## src/rtl/agc_pkg.sv

```systemverilog
// agc_pkg: shared widths, encodings and ones-complement helpers for the AGC datapath
// No ports. Encodings match the control FSM's alu_op and mux select fields.
package agc_pkg;
    localparam int WORD_W = 15;
    localparam int ADDR_W = 12;
    localparam int MAG_W  = WORD_W - 1;
    localparam logic [ADDR_W-1:0] RESET_PC = 12'h800;
    localparam logic [WORD_W-1:0] POS_ZERO = 15'h0000;
    localparam logic [WORD_W-1:0] POS_ONE  = 15'h0001;
    localparam logic [WORD_W-1:0] NEG_ONE  = 15'h7FFE;
    localparam logic [WORD_W-1:0] NEG_ZERO = 15'h7FFF;
    localparam logic [MAG_W-1:0]  MAG_MAX  = 14'h3FFF;
    typedef enum logic [2:0] {ALU_AD, ALU_SU, ALU_MASK, ALU_MP0, ALU_MP1, ALU_DV0, ALU_DV1, ALU_NOP} alu_op_e;
    typedef enum logic [1:0] {A_MEM, A_ALU, A_NOTG, A_G} a_sel_e;
    typedef enum logic [1:0] {Q_A, Q_ALU, Q_Z, Q_MEM} q_sel_e;
    typedef enum logic [1:0] {X_A, X_Z, X_B, X_G} x_sel_e;
    typedef enum logic [1:0] {Z_B, Z_ALU, Z_B2, Z_MEM} z_sel_e;
    typedef enum logic [2:0] {Y_ZERO, Y_MEM, Y_ONE, Y_NEG1, Y_ABSA} y_sel_e;
    function automatic logic [MAG_W-1:0] mag(input logic [WORD_W-1:0] v);
        return v[WORD_W-1] ? ~v[MAG_W-1:0] : v[MAG_W-1:0];
    endfunction
    function automatic logic [WORD_W-1:0] signed_as(input logic s, input logic [MAG_W-1:0] m);
        return {s, s ? ~m : m};
    endfunction
endpackage

```

## src/rtl/agc_alu.sv

```systemverilog
// agc_alu: combinational 15-bit ones-complement ALU (add/sub, mask, multiply, divide)
// Ports: op_i (alu_op), x_i/y_i (operands), res_o (result).
module agc_alu
    import agc_pkg::*;
(
    input  logic [2:0]        op_i,
    input  logic [WORD_W-1:0] x_i,
    input  logic [WORD_W-1:0] y_i,
    output logic [WORD_W-1:0] res_o
);
    logic [MAG_W-1:0]   mx, my, quo, rem;
    logic [WORD_W:0]    sum;
    logic [2*MAG_W-1:0] prod;
    logic               ps;
    always_comb begin
        mx   = mag(x_i);
        my   = mag(y_i);
        sum  = {1'b0, x_i} + {1'b0, op_i == ALU_SU ? ~y_i : y_i};
        prod = {{MAG_W{1'b0}}, mx} * {{MAG_W{1'b0}}, my};
        ps   = x_i[WORD_W-1] ^ y_i[WORD_W-1];
        // divide by +/-0 saturates the quotient and passes X through as remainder
        quo  = my == '0 ? MAG_MAX : mx / my;
        rem  = my == '0 ? mx : mx % my;
        case (op_i)
            // end-around carry: the carry out of bit 14 is added back in
            ALU_AD, ALU_SU: res_o = sum[WORD_W-1:0] + {{(WORD_W-1){1'b0}}, sum[WORD_W]};
            ALU_MASK:       res_o = x_i & y_i;
            ALU_MP0:        res_o = signed_as(ps, prod[MAG_W-1:0]);
            ALU_MP1:        res_o = signed_as(ps, prod[2*MAG_W-1:MAG_W]);
            ALU_DV0:        res_o = signed_as(x_i[WORD_W-1], rem);
            ALU_DV1:        res_o = signed_as(ps, quo);
            default:        res_o = POS_ZERO;
        endcase
    end
endmodule

```

## src/rtl/agc_datapath.sv

```systemverilog
// agc_datapath: AGC register/ALU datapath executing the control FSM's write and mux strobes
// Ports: clk/rst; ext_flag -> extracode; *_wr write strobes; *_mux source selects; alu_op;
//        mem_addr/mem_wdata/mem_we/mem_rdata memory side; opcode/qc decode of B; a_out/z_out debug.
// Optional: define AGC_OVF_FLAG_EN to add the sticky ovf output for AD/SU results written to A.
module agc_datapath
    import agc_pkg::*;
#(
    parameter logic [ADDR_W-1:0] RESET_PC_P = RESET_PC
) (
    input  logic              clk,
    input  logic              rst,
    input  logic              ext_flag,
    input  logic              mem_wr,
    input  logic              lp_wr,
    input  logic              g_wr,
    input  logic              q_wr,
    input  logic              b_wr,
    input  logic              a_wr,
    input  logic              y_wr,
    input  logic              x_wr,
    input  logic              z_wr,
    input  logic              maddr_mux,
    input  logic              mdata_mux,
    input  logic              lp_mux,
    input  logic              g_mux,
    input  logic              b_mux,
    input  logic [1:0]        q_mux,
    input  logic [1:0]        a_mux,
    input  logic [1:0]        x_mux,
    input  logic [1:0]        z_mux,
    input  logic [2:0]        y_mux,
    input  logic [2:0]        alu_op,
    output logic [ADDR_W-1:0] mem_addr,
    output logic [WORD_W-1:0] mem_wdata,
    output logic              mem_we,
    input  logic [WORD_W-1:0] mem_rdata,
    output logic [2:0]        opcode,
    output logic [1:0]        qc,
    output logic              extracode,
`ifdef AGC_OVF_FLAG_EN
    output logic              ovf,
`endif
    output logic [WORD_W-1:0] a_out,
    output logic [ADDR_W-1:0] z_out
);
    logic [WORD_W-1:0] a_q, b_q, g_q, q_q, x_q, y_q, lp_q;
    logic [WORD_W-1:0] a_d, b_d, g_d, q_d, x_d, y_d, lp_d;
    logic [ADDR_W-1:0] z_q, z_d;
    logic              ext_q;
    logic [WORD_W-1:0] alu_res, z_ext;
    agc_alu u_alu (.op_i(alu_op), .x_i(x_q), .y_i(y_q), .res_o(alu_res));
    assign z_ext = {{(WORD_W-ADDR_W){1'b0}}, z_q};
    always_comb begin
        a_d  = a_mux == A_MEM ? mem_rdata : a_mux == A_ALU ? alu_res : a_mux == A_NOTG ? ~g_q : g_q;
        b_d  = b_mux ? alu_res : mem_rdata;
        g_d  = g_mux ? a_q : mem_rdata;
        q_d  = q_mux == Q_A ? a_q : q_mux == Q_ALU ? alu_res : q_mux == Q_Z ? z_ext : mem_rdata;
        x_d  = x_mux == X_A ? a_q : x_mux == X_Z ? z_ext : x_mux == X_B ? b_q : g_q;
        y_d  = y_mux == Y_MEM ? mem_rdata : y_mux == Y_ONE ? POS_ONE : y_mux == Y_NEG1 ? NEG_ONE :
               y_mux == Y_ABSA ? {1'b0, mag(a_q)} : POS_ZERO;
        z_d  = z_mux == Z_ALU ? alu_res[ADDR_W-1:0] : z_mux == Z_MEM ? mem_rdata[ADDR_W-1:0] : b_q[ADDR_W-1:0];
        lp_d = lp_mux ? alu_res : POS_ZERO;
    end
    // every source above reads pre-edge state, so simultaneous writes never see each other
    always_ff @(posedge clk) begin
        if (rst) begin
            a_q   <= POS_ZERO;
            b_q   <= POS_ZERO;
            g_q   <= POS_ZERO;
            q_q   <= POS_ZERO;
            x_q   <= POS_ZERO;
            y_q   <= POS_ZERO;
            lp_q  <= POS_ZERO;
            z_q   <= RESET_PC_P;
            ext_q <= 1'b0;
        end else begin
            if (a_wr)  a_q  <= a_d;
            if (b_wr)  b_q  <= b_d;
            if (g_wr)  g_q  <= g_d;
            if (q_wr)  q_q  <= q_d;
            if (x_wr)  x_q  <= x_d;
            if (y_wr)  y_q  <= y_d;
            if (lp_wr) lp_q <= lp_d;
            if (z_wr)  z_q  <= z_d;
            ext_q <= ext_flag;
        end
    end
`ifdef AGC_OVF_FLAG_EN
    logic ovf_q, ovf_d, y_sign, add_ovf;
    always_comb begin
        y_sign  = alu_op == ALU_SU ? ~y_q[WORD_W-1] : y_q[WORD_W-1];
        add_ovf = (alu_op == ALU_AD || alu_op == ALU_SU) && x_q[WORD_W-1] == y_sign &&
                  alu_res[WORD_W-1] != x_q[WORD_W-1];
        ovf_d   = !a_wr ? ovf_q : a_mux != A_ALU ? 1'b0 : ovf_q | add_ovf;
    end
    always_ff @(posedge clk) begin
        if (rst) ovf_q <= 1'b0;
        else     ovf_q <= ovf_d;
    end
    assign ovf = ovf_q;
`endif
    assign mem_addr  = maddr_mux ? b_q[ADDR_W-1:0] : z_q;
    assign mem_wdata = mdata_mux ? q_q : a_q;
    assign mem_we    = mem_wr;
    assign opcode    = b_q[WORD_W-1:WORD_W-3];
    assign qc        = b_q[WORD_W-4:WORD_W-5];
    assign extracode = ext_q;
    assign a_out     = a_q;
    assign z_out     = z_q;
endmodule
```

## config.mk

```make
export PLATFORM = ihp-sg13g2
export DESIGN_NAME = agc_datapath
export DESIGN_NICKNAME = d
export VERILOG_FILES = /design/src/rtl/agc_pkg.sv /design/src/rtl/agc_alu.sv /design/src/rtl/agc_datapath.sv
export SDC_FILE = /design/constraint.sdc
export NUM_CORES = 1
export LEC_CHECK = 0
export BUFFER_PORTS_ARGS = -buffer_cell sg13g2_buf_1
export CAP_MARGIN = 20
export CORE_UTILIZATION = 35
export DETAILED_ROUTE_END_ITERATION = 16
export SLEW_MARGIN = 20
export SYNTH_ARGS = -nofsm -noshare
export SYNTH_HDL_FRONTEND = slang
export SYNTH_SLANG_ARGS = --single-unit
```

## constraint.sdc

```tcl
create_clock -name clk -period 17.45 [get_ports clk]
set_clock_uncertainty 0.1 [all_clocks]
set_input_delay 3.49 -clock clk [delete_from_list [all_inputs] [get_ports clk]]
set_output_delay 3.49 -clock clk [all_outputs]
set_load 0.01 [all_outputs]
```

## ihp-sg13g2_excerpts/config.mk

```make
# Some lines of ihp-sg13g2/config.mk
# A value set with ?= is a default, which the design's own settings replace.
export DONT_USE_CELLS += \
sg13g2_lgcp_1 \
sg13g2_sighold \
sg13g2_slgcp_1 \
sg13g2_dfrbp_2
export IO_PLACER_V ?= Metal2
export IO_PLACER_H ?= Metal3
export CORE_MARGIN ?= 17.5
export PLACE_DENSITY ?= 0.65
export MIN_ROUTING_LAYER    ?= Metal2
export MAX_ROUTING_LAYER    ?= Metal5
```

## ihp-sg13g2_excerpts/tech.lef

```lef
# Some lines of ihp-sg13g2/lef/sg13g2_tech.lef
LAYER Metal1
  TYPE ROUTING ;
  DIRECTION HORIZONTAL ;
  PITCH 0.42 ;
  WIDTH 0.16 ;
END Metal1
LAYER Metal2
  TYPE ROUTING ;
  DIRECTION VERTICAL ;
  PITCH 0.48 ;
  WIDTH 0.20 ;
END Metal2
LAYER Metal3
  TYPE ROUTING ;
  DIRECTION HORIZONTAL ;
  PITCH 0.42 ;
  WIDTH 0.20 ;
END Metal3
LAYER Metal4
  TYPE ROUTING ;
  DIRECTION VERTICAL ;
  PITCH 0.48 ;
  WIDTH 0.20 ;
END Metal4
LAYER Metal5
  TYPE ROUTING ;
  DIRECTION HORIZONTAL ;
  PITCH 0.42 ;
  WIDTH 0.20 ;
END Metal5
# Some lines of ihp-sg13g2/lef/sg13g2_stdcell.lef
SITE CoreSite
  CLASS CORE ;
  SIZE 0.48 BY 3.78 ;
END CoreSite
```

## ihp-sg13g2_excerpts/setRC.tcl

```tcl
# Some lines of ihp-sg13g2/setRC.tcl
# kohm/um and pF/um, for estimates until the routed wires are extracted.
set_layer_rc -layer Metal2 -resistance 2.53519E-03 -capacitance 1.69121E-04
set_layer_rc -layer Metal3 -resistance 1.54329E-03 -capacitance 1.82832E-04
set_layer_rc -layer Metal4 -resistance 6.31424E-04 -capacitance 1.66454E-04
set_layer_rc -layer Metal5 -resistance 6.84051E-04 -capacitance 8.57431E-05
set_wire_rc -signal -resistance 2.07259E-03 -capacitance 1.73072E-04
set_wire_rc -clock -resistance 2.48603E-03 -capacitance 1.44812E-04
```

## ihp-sg13g2_excerpts/cells.lib

```liberty
/* An excerpt, not the whole library; the values are those that the flow read. It holds, for a
   selection of cell families, the type with the most total area after synthesis (run 1). It also
   covers part of the worst setup path after synthesis (run 1). Some of that path's arcs have their
   delay table, with only the index points near the path's slews and loads. Where several tables fit
   an arc's edges, the slowest sets its delay; tables that set no delay on this path are left out.
   Further tables are examples, with their first few index points only. Other cells, attributes and
   tables are omitted. */
/* ihp-sg13g2/lib/sg13g2_stdcell_typ_1p20V_25C.lib */
library (sg13g2_stdcell_typ_1p20V_25C) {
  delay_model : table_lookup;
  capacitive_load_unit (1,pf);
  leakage_power_unit : "1pW";
  time_unit : "1ns";
  voltage_unit : "1V";
  nom_temperature : 25;
  nom_voltage : 1.2;
  operating_conditions (sg13g2_stdcell_typ_1p20V_25C) {
    process : 1;
    temperature : 25;
    voltage : 1.2;
  }
  power_lut_template (POWER_7x7ds1) {
    variable_1 : input_transition_time;
    variable_2 : total_output_net_capacitance;
  }
  lu_table_template (TIMING_DELAY_7x7ds1) {
    variable_1 : input_net_transition;
    variable_2 : total_output_net_capacitance;
  }
  cell (sg13g2_a221oi_1) {
    area : 14.5152;
    pin (Y) {
      direction : "output";
      function : "!((A1*A2)+(B1*B2)+C1)";
      timing () {
        related_pin : "A2";
        timing_sense : negative_unate;
        timing_type : combinational;
        when : "(A1 * B1 * !B2 * !C1)";
        cell_rise (TIMING_DELAY_7x7ds1) {
          index_1 ("0.0186, 0.0966");
          index_2 ("0.001, 0.0234");
          values ( \
            "0.118621, 0.318279", \
            "0.148888, 0.349803" \
          );
        }
      }
    }
    pin (A1) {
      direction : "input";
      capacitance : 0.00296655;
    }
    pin (A2) {
      direction : "input";
      capacitance : 0.00300247;
    }
    pin (B1) {
      direction : "input";
      capacitance : 0.00292453;
    }
    pin (B2) {
      direction : "input";
      capacitance : 0.00302059;
    }
    pin (C1) {
      direction : "input";
      capacitance : 0.0028559;
    }
  }
  cell (sg13g2_buf_4) {
    area : 14.5152;
    pin (X) {
      direction : "output";
      function : "A";
      timing () {
        related_pin : "A";
        timing_sense : positive_unate;
        timing_type : combinational;
        cell_rise (TIMING_DELAY_7x7ds1) {
          index_1 ("0.0186, 0.0966, 0.174");
          index_2 ("0.001, 0.0936, 0.156");
          values ( \
            "0.0708627, 0.146472, 0.190494", \
            "0.112562, 0.189354, 0.233147", \
            "0.142069, 0.221334, 0.264958" \
          );
        }
      }
    }
    pin (A) {
      direction : "input";
      capacitance : 0.00370215;
    }
  }
  cell (sg13g2_dfrbpq_1) {
    area : 48.9888;
    cell_leakage_power : 510.516;
    pin (Q) {
      direction : "output";
      function : "IQ";
      timing () {
        related_pin : "CLK";
        timing_sense : non_unate;
        timing_type : rising_edge;
        cell_rise (TIMING_DELAY_7x7ds1) {
          index_1 ("0.0186, 0.0966");
          index_2 ("0.001, 0.0234");
          values ( \
            "0.156312, 0.221556", \
            "0.193883, 0.259702" \
          );
        }
      }
    }
    pin (CLK) {
      direction : "input";
      capacitance : 0.00276968;
    }
    pin (D) {
      direction : "input";
      capacitance : 0.00141962;
    }
    pin (RESET_B) {
      direction : "input";
      capacitance : 0.00508666;
    }
    ff (IQ,IQN) {
      clear : "RESET_B'";
      clocked_on : "CLK";
      next_state : "D";
    }
  }
  cell (sg13g2_mux2_1) {
    area : 18.144;
    pin (X) {
      direction : "output";
      function : "(!S*A0)+(S*A1)";
      timing () {
        related_pin : "A1";
        timing_sense : positive_unate;
        timing_type : combinational;
        cell_fall (TIMING_DELAY_7x7ds1) {
          index_1 ("0.0186, 0.0966, 0.174");
          index_2 ("0.001, 0.0234, 0.039");
          values ( \
            "0.0969935, 0.171768, 0.209285", \
            "0.128675, 0.204437, 0.242149", \
            "0.152699, 0.230586, 0.268573" \
          );
        }
      }
    }
    pin (A0) {
      direction : "input";
      capacitance : 0.00278055;
    }
    pin (A1) {
      direction : "input";
      capacitance : 0.00288461;
    }
    pin (S) {
      direction : "input";
      capacitance : 0.00505031;
    }
  }
  cell (sg13g2_nor2_1) {
    area : 7.2576;
    cell_leakage_power : 82.9235;
    pin (Y) {
      direction : "output";
      function : "!(A+B)";
    }
    pin (A) {
      direction : "input";
      capacitance : 0.00304068;
    }
    pin (B) {
      direction : "input";
      capacitance : 0.00291906;
    }
  }
  cell (sg13g2_nor2b_2) {
    area : 12.7008;
    pin (Y) {
      direction : "output";
      function : "!(A+!B_N)";
      timing () {
        related_pin : "B_N";
        timing_sense : positive_unate;
        timing_type : combinational;
        cell_fall (TIMING_DELAY_7x7ds1) {
          index_1 ("0.0186, 0.0966");
          index_2 ("0.001, 0.0468");
          values ( \
            "0.0700496, 0.129777", \
            "0.10684, 0.167617" \
          );
        }
      }
    }
    pin (A) {
      direction : "input";
      capacitance : 0.00567165;
    }
    pin (B_N) {
      direction : "input";
      capacitance : 0.00268047;
    }
  }
  cell (sg13g2_o21ai_1) {
    area : 9.072;
    pin (Y) {
      direction : "output";
      function : "!((A1+A2)*B1)";
      timing () {
        related_pin : "B1";
        timing_sense : negative_unate;
        timing_type : combinational;
        when : "(!A1 * A2)";
        cell_fall (TIMING_DELAY_7x7ds1) {
          index_1 ("0.0966, 0.174, 0.3294");
          index_2 ("0.001, 0.0234, 0.039");
          values ( \
            "0.0513187, 0.164905, 0.230136", \
            "0.0623565, 0.198658, 0.268314", \
            "0.0764785, 0.250706, 0.332275" \
          );
        }
      }
    }
    pin (A1) {
      direction : "input";
      capacitance : 0.00337155;
    }
    pin (A2) {
      direction : "input";
      capacitance : 0.0033406;
    }
    pin (B1) {
      direction : "input";
      capacitance : 0.00320963;
    }
  }
  cell (sg13g2_or4_1) {
    area : 14.5152;
    pin (X) {
      direction : "output";
      function : "(A+B+C+D)";
      timing () {
        related_pin : "B";
        timing_sense : positive_unate;
        timing_type : combinational;
        cell_fall (TIMING_DELAY_7x7ds1) {
          index_1 ("0.0186, 0.0966");
          index_2 ("0.001, 0.0234");
          values ( \
            "0.181325, 0.268258", \
            "0.207851, 0.294941" \
          );
        }
      }
    }
    pin (A) {
      direction : "input";
      capacitance : 0.00258785;
    }
    pin (B) {
      direction : "input";
      capacitance : 0.00249715;
    }
    pin (C) {
      direction : "input";
      capacitance : 0.00246439;
    }
    pin (D) {
      direction : "input";
      capacitance : 0.00238229;
    }
  }
  cell (sg13g2_xnor2_1) {
    area : 14.5152;
    cell_leakage_power : 194.767;
    pin (Y) {
      direction : "output";
      function : "!(A^B)";
      internal_power () {
        related_pin : "B";
        rise_power (POWER_7x7ds1) {
          index_1 ("0.0186, 0.0966");
          index_2 ("0.001, 0.0234");
          values ( \
            "0.00795466, 0.0079216", \
            "0.00761747, 0.00777512" \
          );
        }
      }
    }
    pin (A) {
      direction : "input";
      capacitance : 0.00562179;
    }
    pin (B) {
      direction : "input";
      capacitance : 0.00508831;
    }
  }
}
```

* Yosys cells after proc, flatten, opt, wreduce, memory -nomap -nowiden
Cells that the tools add are included.
** Word-level totals
- Flip-flop bits (word level) :: 103
- Bits of input ports :: 46
- Logic and storage cells :: 78
** Operators by class
- Add/sub/neg operators :: 2
- Reduce and logical (&&, ||, !) cells :: 6
- Equal/unequal tests :: 18
- $mul :: 1
- Bitwise logic cells :: 11
- Divide/modulo/power cells :: 2
- Muxes and demuxes :: 30
** Operators by type and width (number)
- 2-to-1 mux 15 bit :: 16
- 2-to-1 mux 14 bit :: 10
- NOT 14 bit :: 7
- case mux 15 bit (6 select lines) :: 1
- 2-to-1 mux 12 bit :: 3
- NOT 15 bit :: 2
- multiplier 14 x 14 -> 28 bit :: 1
- adder 15 x 15 -> 16 bit :: 1
- adder 15 x 1 -> 15 bit :: 1
- bitwise AND 15 bit :: 1
- divider 14 x 14 -> 14 bit :: 1
- zero test 14 bit :: 1
- modulo 14 x 14 -> 14 bit :: 1
- == test 3 x 2 -> 1 bit, second input constant :: 4
- == test 3 bit, second input constant :: 4
- == test 2 x 1 -> 1 bit, second input constant :: 4
- == test 2 bit, second input constant :: 4
- == test 3 x 1 -> 1 bit, second input constant :: 2
- zero test 2 bit :: 3
- zero test 3 bit :: 1
- OR reduction 2 bit :: 1
- XOR 1 bit :: 1

* Depth between registers and ports, before layout
Gate-level depths: netlist (run 1).
- Depth in word-level cells :: 9
- Gate-level depth with buffers :: 125

* Cells and area by module
A second synthesis (run 1) with hierarchy kept.
** Second synthesis, totals
- Cell total of the unflattened synthesis :: 4252
- Area, all modules :: 49138.9 µm²
** Modules (own cells, without submodules)
- agc_alu :: area an instance 36871.8 µm², cells an instance 3535, times used 1
- agc_datapath :: area an instance 12267.1 µm², cells an instance 717, times used 1

* Worst setup path before layout (run 1)
Ideal clock, no wire load.
- Path type :: flip-flop to flip-flop
- Start point :: register y_q[14]
- End point :: register z_q[0] (netlist: z_out[0])
- Library setup time :: 138 ps
- Data required time :: 17212 ps
- Arrival time :: 12864 ps
- Cell stages (with the launch flop) :: 120
- Slack :: 4348 ps
- Cell sequence :: dfrbpq_1 -> buf_8 -> xor2_1 -> buf_4 -> a22oi_1 -> buf_4 -> nor2b_2 -> a221oi_1 -> buf_4 -> or4_1 -> nand4_1 -> buf_4 -> a21oi_2 -> buf_8 -> mux2_1 -> buf_4 -> a22oi_1 -> buf_8 -> [... 84 more ...] -> o21ai_1 -> a21oi_2 -> o21ai_1 -> a21oi_1 -> o21ai_1 -> a22oi_1 -> or4_1 -> buf_4 -> a221oi_1 -> o21ai_1 -> a221oi_1 -> buf_8 -> buf_8 -> o21ai_1 -> a21o_1 -> and2_1 -> mux2_1 -> a221oi_1
** Between the ends
- Word-level cells in the longest chain between the ends :: 7
** RTL lines
- start: declaration :: line agc_datapath.sv:46 : logic [WORD_W-1:0] a_q, b_q, g_q, q_q, x_q, y_q, lp_q;
- start signal: assignment :: line agc_datapath.sv:82 : if (y_wr) y_q <= y_d;
- 2-to-1 mux 14 bit :: line agc_pkg.sv:20 : return v[WORD_W-1] ? ~v[MAG_W-1:0] : v[MAG_W-1:0];
- divider 14 x 14 -> 14 bit (tied with other cells) :: line agc_alu.sv:22 : quo = my == '0 ? MAG_MAX : mx / my;
- 2-to-1 mux 14 bit, on equally long branches :: line agc_alu.sv:22, agc_alu.sv:23
- NOT 14 bit :: line agc_pkg.sv:23 : return {s, s ? ~m : m};
- 2-to-1 mux 14 bit :: line agc_pkg.sv:23
- case mux 15 bit (6 select lines) * :: line agc_alu.sv:24 : case (op_i)
- 2-to-1 mux 12 bit * :: line agc_datapath.sv:61 : z_d = z_mux == Z_ALU ? alu_res[ADDR_W-1:0] : z_mux == Z_MEM ? mem_rdata[ADDR_W-1:0] : b_q[ADDR_W-1:0];
- end signal: assignment :: line agc_datapath.sv:84 : if (z_wr) z_q <= z_d;
- end: declaration :: line agc_datapath.sv:48 : logic [ADDR_W-1:0] z_q, z_d;
Every way passes the cells marked *; elsewhere a longest branch is shown, timed or not.
A chain may end at the register's enable or synchronous reset.

* Worst setup path in the final report (run 1)
- Start point :: register y_q[14]
- End point :: register z_q[8] (netlist: z_out[8])
The elaborated chain is that of the path after synthesis.

* Cells and area after synthesis (run 1), for the excerpt's cell types
** Instances and area
- xnor2_1 :: number 505, area 7330.2 µm²
- dfrbpq_1 :: number 103, area 5045.8 µm²
- nor2_1 :: number 551, area 3998.9 µm²
- o21ai_1 :: number 397, area 3601.6 µm²
- mux2_1 :: number 92, area 1669.2 µm²
- buf_4 :: number 112, area 1625.7 µm²
- a221oi_1 :: number 100, area 1451.5 µm²
- or4_1 :: number 13, area 188.7 µm²
- nor2b_2 :: number 1, area 12.7 µm²
- types not in the excerpt (32) :: number 2381, area 23045.2 µm²
- total :: number 4255, area 47969.6 µm²

* Worst setup path after synthesis (run 1), arc by arc
Ideal clock, no wire load.
** Launch
- Path type :: flip-flop to flip-flop
- Clock arrival at the launching flip-flop :: 0.0000 ns
** Arcs
- dfrbpq_1 :: arc CLK -> Q, edges rise -> rise, slew at the input 0.0000 ns, load 0.0087 pF, cell delay 0.1698 ns
- buf_8 :: arc A -> X, edges rise -> rise, slew at the input 0.0467 ns, load 0.0456 pF, cell delay 0.0870 ns
- xor2_1 :: arc B -> X, edges rise -> rise, slew at the input 0.0370 ns, load 0.0039 pF, cell delay 0.0987 ns
- buf_4 :: arc A -> X, edges rise -> rise, slew at the input 0.0610 ns, load 0.0251 pF, cell delay 0.1134 ns
- a22oi_1 :: arc B2 -> Y, edges rise -> fall, slew at the input 0.0435 ns, load 0.0036 pF, cell delay 0.0539 ns
- buf_4 :: arc A -> X, edges fall -> fall, slew at the input 0.0566 ns, load 0.0170 pF, cell delay 0.0919 ns
- nor2b_2 :: arc B_N -> Y, edges fall -> fall, slew at the input 0.0293 ns, load 0.0087 pF, cell delay 0.0851 ns
- a221oi_1 :: arc A2 -> Y, edges fall -> rise, slew at the input 0.0345 ns, load 0.0039 pF, cell delay 0.1503 ns
- buf_4 :: arc A -> X, edges rise -> rise, slew at the input 0.1213 ns, load 0.0206 pF, cell delay 0.1384 ns
- or4_1 :: arc A -> X, edges rise -> rise, slew at the input 0.0419 ns, load 0.0062 pF, cell delay 0.0966 ns
- nand4_1 :: arc B -> Y, edges rise -> fall, slew at the input 0.0392 ns, load 0.0036 pF, cell delay 0.0984 ns
- buf_4 :: arc A -> X, edges fall -> fall, slew at the input 0.0816 ns, load 0.0182 pF, cell delay 0.1048 ns
- [... 96 more ...]
- or4_1 :: arc B -> X, edges fall -> fall, slew at the input 0.0885 ns, load 0.0036 pF, cell delay 0.2150 ns
- buf_4 :: arc A -> X, edges fall -> fall, slew at the input 0.0439 ns, load 0.0115 pF, cell delay 0.0819 ns
- a221oi_1 :: arc A1 -> Y, edges fall -> rise, slew at the input 0.0249 ns, load 0.0033 pF, cell delay 0.1297 ns
- o21ai_1 :: arc B1 -> Y, edges rise -> fall, slew at the input 0.1116 ns, load 0.0029 pF, cell delay 0.0636 ns
- a221oi_1 :: arc B1 -> Y, edges fall -> rise, slew at the input 0.0466 ns, load 0.0087 pF, cell delay 0.1745 ns
- buf_8 :: arc A -> X, edges rise -> rise, slew at the input 0.1774 ns, load 0.0450 pF, cell delay 0.1370 ns
- buf_8 :: arc A -> X, edges rise -> rise, slew at the input 0.0424 ns, load 0.0308 pF, cell delay 0.0791 ns
- o21ai_1 :: arc A2 -> Y, edges rise -> fall, slew at the input 0.0298 ns, load 0.0027 pF, cell delay 0.0501 ns
- a21o_1 :: arc A1 -> X, edges fall -> fall, slew at the input 0.0419 ns, load 0.0085 pF, cell delay 0.1223 ns
- and2_1 :: arc B -> X, edges fall -> fall, slew at the input 0.0436 ns, load 0.0058 pF, cell delay 0.0852 ns
- mux2_1 :: arc A1 -> X, edges fall -> fall, slew at the input 0.0313 ns, load 0.0029 pF, cell delay 0.1086 ns
- a221oi_1 :: arc B1 -> Y, edges fall -> rise, slew at the input 0.0353 ns, load 0.0014 pF, cell delay 0.1048 ns
** At the end point
- Arrival time :: 12.8641 ns
- Data required time :: 17.2120 ns
- Slack :: 4.3479 ns

==> impl_metrics.yaml, run 1 <==
status:
  outcome: "finished, violations left"
  violations: "max-fanout violations"
die:
  fp.dieH_um: 405
  ios: 107
  core_area_sq_um: 136000
  num_rows: 97
  start_util_pct: 35.4
  fp.dieW_um: 405
  die_area_sq_um: 164000
  nWellTaps: 0
detailed_routing:
  metal2_length_um: 59600
  highest_layer: "Metal5"
  drtPass1Iterations: 5
  vias_per_cell: 6.75
  wl_metal3_um: 62000
  drtAntennaViolNets: 0
  wl_um: 132000
  avgRoutedWirePerCell_um: 30.4
  vias: 29300
  drc: 0
  dr_wl_metal4_um: 10100
  drt_iter0_markers: 2221
critical_path:
  r2r_slack_ps: 1220
  worstPathRequired_ps: 17450
  worstSetupPathType: "reg -> reg"
  start_kind: "register"
  worst_path_largest_cell_delay_ps: 340
  endpoint_kind: "register"
  critical-path-slowest-cell: "a221oi_1"
  critPathLaunch: "y_q[14]"
  reg2reg_from: "y_q[14]"
  cp_common_cell: "a221oi_1"
  crit_path_max_fanout: 8
  cp.arrival_ps: 16220
  r2r_cells: 98
  worst_r2r_endpoint: "z_out[8]"
clocking:
  cts_max_level: 4
  cts_tree: "built"
  clockRootBuffer: "buf_16"
  worstSkewPairLatency_ps: 220
  numCtsBuffers: 17
  clock_sinks: 103
  holdBufCountCts: 0
  path_clk_slew_ps: 30
  ctsLongestPathBuffers: 2
power:
  p_leak_nw: 5600
  p_per_area_nw_per_um2: 66.3
  max-vdd-ir-drop_uv: 3330
sta:
  drv_fanout: 1
  final-max-slew-violation-count: 0
  hold_viol_final: 0
  max_freq_mhz: 61.6
  post-route-min-period_ps: 16230
  final-setup-viol-count: 0
  maxSlewHeadroom_pct: 68.6
  worst_pin_slew_ps: 786
  fin_crit_sh_pct: 93.0
  hold_ws_ps: 225
yosys:
  avgSynthCellArea_sq_um: 11.3
  synth_top_area_share_pct: 15.3
  synth_commonest_cells: "551 x nor2_1, 505 x xnor2_1, 397 x o21ai_1"
  seq_area_frac_synth_pct: 10.5
  yosysWarnings: 1
  synth.distinct_cells: 41
  synth_area_leaders: "xnor2_1 15%, dfrbpq_1 11%, nor2_1 8.3%"
  ys.flop_type: "dfrbpq_1"
  synth.most_common_cell: "nor2_1"
  ys_seq_elements: 103
  synth_top_cell_by_area: "xnor2_1"
  syn_area_sq_um: 48000
  postSynthCellCount: 4255
global_routing:
  grt_overflow: 0
  grt_pass1_wl_um: 194000
  grt_max_degree: 17
  grt_pass1_vias: 27300
  antenna_found_initial: 0
  grt_util_all_layers_pct: 9.98
final_layout:
  final_nets: 4375
  final_cells: 4336
  area_delta_synth_final_pct: -0.318
  drive_above_1_share_pct: 2.17
  antenna_cells: 0
placement:
  port_buffers: 102
  dp_cells: 4246
  gp_congestion: 0.585
  post-dp-hpwl_um: 109000
min_path:
  holdPathEnd: "q_q[4]"
  hold_start: "q_q[4]"
  hold_depth: 2
  hold_path.class: "reg -> reg"
flow_run:
  drv_cap: 0
[sequential cells by signal, indices dropped and copies added (netlist names)]
signal / cells
z_out: 12
x_q: 15
q_q: 15
a_out: 15
b_q: 15
extracode: 1
g_q: 15
y_q: 15
[metrics by stage]
| step | setup WS (ps) | total power [mW] | area (sq um) | TNS [ps] | utilization (%) |
|---|---|---|---|---|---|
| after floorplan | 4350 | 2.59 | 48700 | 0 | - |
| after global placement | 637 | 2.83 | 46500 | 0 | 34.3 |
| after detailed placement | 379 | 2.87 | 46500 | 0 | 34.3 |
| after CTS | 319 | 3.10 | 47300 | 0 | 34.9 |
| after global routing | -26.5 | 3.42 | 47800 | -41.5 | 35.3 |
| final | 1220 | 3.17 | 47800 | 0 | 35.3 |
[cell usage in the layout (no fill, tap or decap), drive strengths merged, types with 109 or more instances in the layout]
master / n
a21oi: 390
nand2: 361
nand3: 120
xor2: 158
xnor2: 505
o21ai: 397
nand2b: 112
nor2: 555
nor3: 109
buf: 531
[routing by layer]
layer	up-vias	track usage (%)
Metal4	40	0.516
Metal2	13500	22.9
Metal5	-	0.0165
Metal3	1395	17.0
Metal1	14400	-
[final cells by class]
cell class                      instances  area, sq um
Inverter                               93          508
Clock inverter                          9         49.0
Sequential cell                       103         5050
Timing Repair Buffer                  514         3780
Multi-Input combinational cell       3497        36900
Fill cell                            9244        87700
Tie cell                              103          748
Clock buffer                           17          771
[power by group]
part | switching (mW) | internal (mW)
clock | 0.0737 | 0.142
combinational | 1.58 | 0.991
sequential | 0.0284 | 0.347
[what timing repair did]
action | CTS | global route
resized for setup | 0 | 5
setup buffers | 0 | 64
setup endpoints to repair | 0 | 54
[how the worst max path moves through the flow]
stage,cells after the start,end
3_3_place_gp,88,z_out[6]
2_1_floorplan,119,z_out[0]
6_report,98,z_out[8]
4_1_cts,89,z_out[6]
5_1_grt,97,q_q[6]
3_5_place_dp,88,z_out[6]
[worst max-delay path: cells and delay by family, from the launching register on]
| kind | cells | cell delay, ps |
|---|---|---|
| simple gates | 25 | 3650 |
| mux | 1 | 140 |
| buf+inv | 17 | 2810 |
| compound gates | 52 | 8520 |
| xor+xnor | 3 | 660 |
| flops | 1 | 200 |
[cell families after synthesis]
kind of cell | synth area share, %
flip-flops | 10.5
AND/OR/NAND/NOR | 29.4
other | 0.0151
multiplexers | 4.59
XOR/XNOR | 20.1
buffers and inverters | 12.6
AO/OA/AOI/OAI | 22.8
Power figures use the tool's default switching activity.
==> inputs of run 2 (changes only) <==
Clock period 17.45 ns to 18.3 ns, I/O delays scaled along.
==> run 2 against run 1 <==
The run still ends with max-fanout violations unresolved. Count of clock-buffer cells in the layout stayed put. Highest routed layer unchanged. Core utilization shrank 0.26 points. Global-route usage is essentially flat. Register-to-register slack worse by 40 ps. Combinational power fell by 5%. Largest power group unchanged. Critical path type unchanged. Clock power decreased by 5%.
==> impl_metrics.yaml, run 2 (synthesis results as in run 1) <==
clocking:
  clockRootBuffer: "buf_16"
  holdBufCountCts: 0
  clock_sinks: 103
  path_clk_slew_ps: 30
  cts_tree: "built"
  numCtsBuffers: 17
  worstSkewPairLatency_ps: 220
  cts_max_level: 4
  ctsLongestPathBuffers: 2
global_routing:
  grt_overflow: 0
  grt_pass1_wl_um: 193000
  grt_pass1_vias: 27200
  antenna_found_initial: 0
  grt_util_all_layers_pct: 9.96
  grt_max_degree: 17
placement:
  gp_congestion: 0.597
  post-dp-hpwl_um: 109000
  postPlaceCellArea_sq_um: 46300
  port_buffers: 102
  dp_cells: 4227
die:
  die_area_sq_um: 164000
  nWellTaps: 0
  core_area_sq_um: 136000
  num_rows: 97
  ios: 107
  start_util_pct: 35.4
  fp.dieH_um: 405
  fp.dieW_um: 405
sta:
  post-route-min-period_ps: 17120
  max_freq_mhz: 58.4
  maxSlewHeadroom_pct: 67.8
  final-setup-viol-count: 0
  final-max-slew-violation-count: 0
  fin_crit_sh_pct: 93.6
  hold_viol_final: 0
  worst_pin_slew_ps: 806
  drv_fanout: 1
power:
  switchingPower_mw: 1.61
  p_clk_share_pct: 7.0
  max-vdd-ir-drop_uv: 7130
  p_leak_nw: 5620
  intPower_mw: 1.41
  p_seq_share_pct: 11.8
  combinationalPowerShare_pct: 81.2
  p_per_area_nw_per_um2: 63.7
  swShare_pct: 53.3
detailed_routing:
  drt_iter0_markers: 2160
  vias_per_cell: 6.82
  dr_wl_metal4_um: 10800
  wl_um: 132000
  avgRoutedWirePerCell_um: 30.6
  wl_metal3_um: 61700
  drtAntennaViolNets: 0
  vias: 29300
  drc: 0
  drtPass1Iterations: 6
  metal2_length_um: 58400
critical_path:
  start_kind: "register"
  cp.arrival_ps: 17100
  cp_common_cell: "o21ai_1"
  worst_path_largest_cell_delay_ps: 320
  endpoint_kind: "register"
  worstSetupPathType: "reg -> reg"
  worstPathRequired_ps: 18280
  crit_path_max_fanout: 8
  critical-path-slowest-cell: "dfrbpq_1"
final_layout:
  antenna_cells: 0
  multi_input_area_sq_um: 36900
  fillers: 9253
  area_delta_synth_final_pct: -1.05
  register_area_sq_um: 5050
  drive_above_1_share_pct: 1.84
  final_nets: 4331
  final_cell_mix: "551 x nor2_1, 505 x xnor2_1, 462 x buf_1"
  final_common_cell: "nor2_1"
  final_area_sq_um: 47500
  final_cells: 4292
status:
  outcome: "finished, violations left"
  violations: "max-fanout violations"
flow_run:
  drv_cap: 0
min_path:
  hold_path.class: "reg -> reg"
-- run 2: layout make-up --
cell class | instances | share of cell area (%)
Multi-Input combinational cell | 3497 | 77.8
Inverter | 93 | 1.07
Sequential cell | 103 | 10.6
Timing Repair Buffer | 470 | 7.25
Clock buffer | 17 | 1.62
Tie cell | 103 | 1.57
Clock inverter | 9 | 0.103
-- run 2: power by group through the flow --
stage                     registers (mW)  clock network [mW]  logic [mW]
after global routing               0.360               0.216        2.67
after CTS                          0.357               0.208        2.37
after detailed placement           0.360                   0        2.35
final                              0.358               0.211        2.45
after global placement             0.359                   0        2.32
after floorplan                    0.341                   0        2.13
-- run 2: what timing repair did --
| action | CTS | global route |
|---|---|---|
| endpoints found under the setup margin | 0 | 54 |
| resized for setup | 0 | 2 |
| setup buffers | 0 | 39 |
-- run 2: routing by layer --
layer	vias to the layer above	GRT usage, %	share of wire (%)
Metal1	14300	-	-
Metal2	13400	22.9	44
Metal3	1463	17.0	47
Metal4	70	0.498	8.2
Metal5	-	0.0248	0.47
-- run 2: worst max-delay path: cells and delay by family (launching register included) --
family / cells / cell delay (ps)
compound gates: 52 / 9180
xor+xnor: 7 / 1560
buf+inv: 11 / 1880
flops: 1 / 320
mux: 5 / 1050
simple gates: 18 / 2890
-- run 2: final timing paths --
check / startpoint / end / slack, ps / cells after the start
worst max-delay path: x_q[14] / z_out[0] / 1180 / 93
worst min-delay path: q_q[3] / q_q[3] / 230 / 2
worst max register to register: x_q[14] / z_out[0] / 1180 / 93
worst min register to register: q_q[3] / q_q[3] / 230 / 2
-- run 2: stage by stage --
stage	setup WS (ps)	utilization, %	power, mW	setup TNS (ps)	hold slack [ps]
after CTS	489	34.8	2.94	0	217
after global routing	-82.4	35.0	3.24	-226	243
after detailed placement	587	34.2	2.71	0	209
after global placement	766	34.2	2.68	0	203
after floorplan	5200	-	2.47	0	172
final	1180	35.0	3.02	0	225
==> inputs of run 3 (changes only) <==
Settings changed: MAX_ROUTING_LAYER from default to Metal4.
==> run 3 against run 2 <==
The run still ends with max-fanout violations unresolved. Register-to-register slack better by 110 ps. Setup slack improved by 110 ps. Non-clock buffer count grew 3. Highest routed layer is now Metal4. Die area unchanged. Count of clock-buffer cells in the layout did not move. Largest power group unchanged.
==> impl_metrics.yaml, run 3 (synthesis results as in run 1) <==
status:
  outcome: "finished, violations left"
  violations: "max-fanout violations"
placement:
  dp_slack_ps: 587
  postPlaceCellArea_sq_um: 46300
  port_buffers: 102
  gp_congestion: 0.749
  post-dp-hpwl_um: 109000
power:
  total_power_mw: 3.02
  switchingPower_mw: 1.61
  p_leak_nw: 5620
  combinationalPowerShare_pct: 81.2
  max-vdd-ir-drop_uv: 7160
  swShare_pct: 53.3
  intPower_mw: 1.41
  p_per_area_nw_per_um2: 63.6
  p_seq_share_pct: 11.8
  p_clk_share_pct: 7.0
critical_path:
  path_delay_family: "compound AO/OA/AOI/OAI gates"
  worstSetupPathType: "reg -> reg"
  endpoint_kind: "register"
  worst_path_largest_cell_delay_ps: 340
  cp.arrival_ps: 17010
  crit_buf_inv: 11
  cp_common_cell: "o21ai_1"
  critical-path-slowest-cell: "a221oi_1"
  crit_path_max_fanout: 8
  worstPathRequired_ps: 18290
  start_kind: "register"
global_routing:
  grt_pass1_wl_um: 194000
  metal4_usage_pct: 0.427
  grt_overflow: 0
  grt_pass1_vias: 27500
  antenna_found_initial: 0
  grt_max_degree: 17
  grt-busiest-layer: "Metal2"
  use_metal3_pct: 17.0
  grt_util_all_layers_pct: 13.7
  grtUsagemetal2_pct: 22.9
die:
  ios: 107
  nWellTaps: 0
  core_area_sq_um: 136000
  fp.dieW_um: 405
  num_rows: 97
  die_area_sq_um: 164000
  start_util_pct: 35.4
  fp.dieH_um: 405
clocking:
  path_clk_slew_ps: 30
  numCtsBuffers: 17
  worstSkewPairLatency_ps: 230
  holdBufCountCts: 0
  clock_sinks: 103
  cts_tree: "built"
  cts_max_level: 4
  clockRootBuffer: "buf_16"
  ctsLongestPathBuffers: 2
final_layout:
  drive_above_1_share_pct: 1.84
  antenna_cells: 0
  final_nets: 4334
  area_delta_synth_final_pct: -1.00
  final_area_sq_um: 47500
  final_common_cell: "nor2_1"
  fillers: 9252
  final_util_pct: 35.0
  final_cell_mix: "551 x nor2_1, 505 x xnor2_1, 465 x buf_1"
flow_run:
  drv_cap: 0
sta:
  maxSlewHeadroom_pct: 67.4
  hold_viol_final: 0
  final-max-slew-violation-count: 0
  final-setup-viol-count: 0
  drv_fanout: 1
  worst_pin_slew_ps: 819
  setup_ws_ps: 1280
  max_freq_mhz: 58.8
  post-route-min-period_ps: 17020
  fin_crit_sh_pct: 93.0
detailed_routing:
  drtPass1Iterations: 5
  wl_um: 132000
  vias_per_cell: 6.82
  avgRoutedWirePerCell_um: 30.7
  drc: 0
  drtAntennaViolNets: 0
  vias: 29300
  drt_iter0_markers: 2289
min_path:
  hold_path.class: "reg -> reg"
-- run 3: cell type report --
type,instances,area [sq um],area share (%)
multi-input cells,3497,36900,77.7
flip-flops and latches,103,5050,10.6
repair buffers,473,3460,7.29
clock buffers,17,771,1.62
tie cells,103,748,1.57
inverters,93,508,1.07
clock inverters,9,49.0,0.103
-- run 3: stage by stage --
step	setup TNS, ps	cells	hold slack (ps)
after floorplan	0	4357	172
after global placement	0	4227	203
after CTS	0	4253	217
after detailed placement	0	4227	209
final	0	4295	224
after global routing	-148	4295	244
-- run 3: worst paths after layout --
kind	slack (ps)	startpoint	endpoint	cells past startpoint
max	1280	x_q[14]	q_q[0]	93
min	220	q_q[1]	q_q[1]	2
min reg2reg	220	q_q[1]	q_q[1]	2
max reg2reg	1280	x_q[14]	q_q[0]	93
-- run 3: power by group through the flow --
stage | sequential, mW | clock (mW) | combinational, mW
6_report | 0.358 | 0.211 | 2.45
5_1_grt | 0.360 | 0.217 | 2.67
4_1_cts | 0.357 | 0.208 | 2.37
3_5_place_dp | 0.360 | 0 | 2.35
3_3_place_gp | 0.359 | 0 | 2.32
2_1_floorplan | 0.341 | 0 | 2.13
-- run 3: repair_timing --
item,4_1_cts,5_1_grt
resized for setup,0,2
endpoints found under the setup margin,0,54
setup buffers,0,42
-- run 3: worst min-delay path, delay by kind of cell, from the launching register on --
family,cells,cell delay (ps)
DFF,1,190
and+or+nand+nor,1,50
AOI/OAI and AO/OA,1,40
-- run 3: layer usage --
| metal | part of all wire [%] | wire (um) |
|---|---|---|
| Metal2 | 45 | 59600 |
| Metal3 | 47 | 62400 |
| Metal4 | 7.4 | 9700 |
| Metal5 | 0 | 0 |
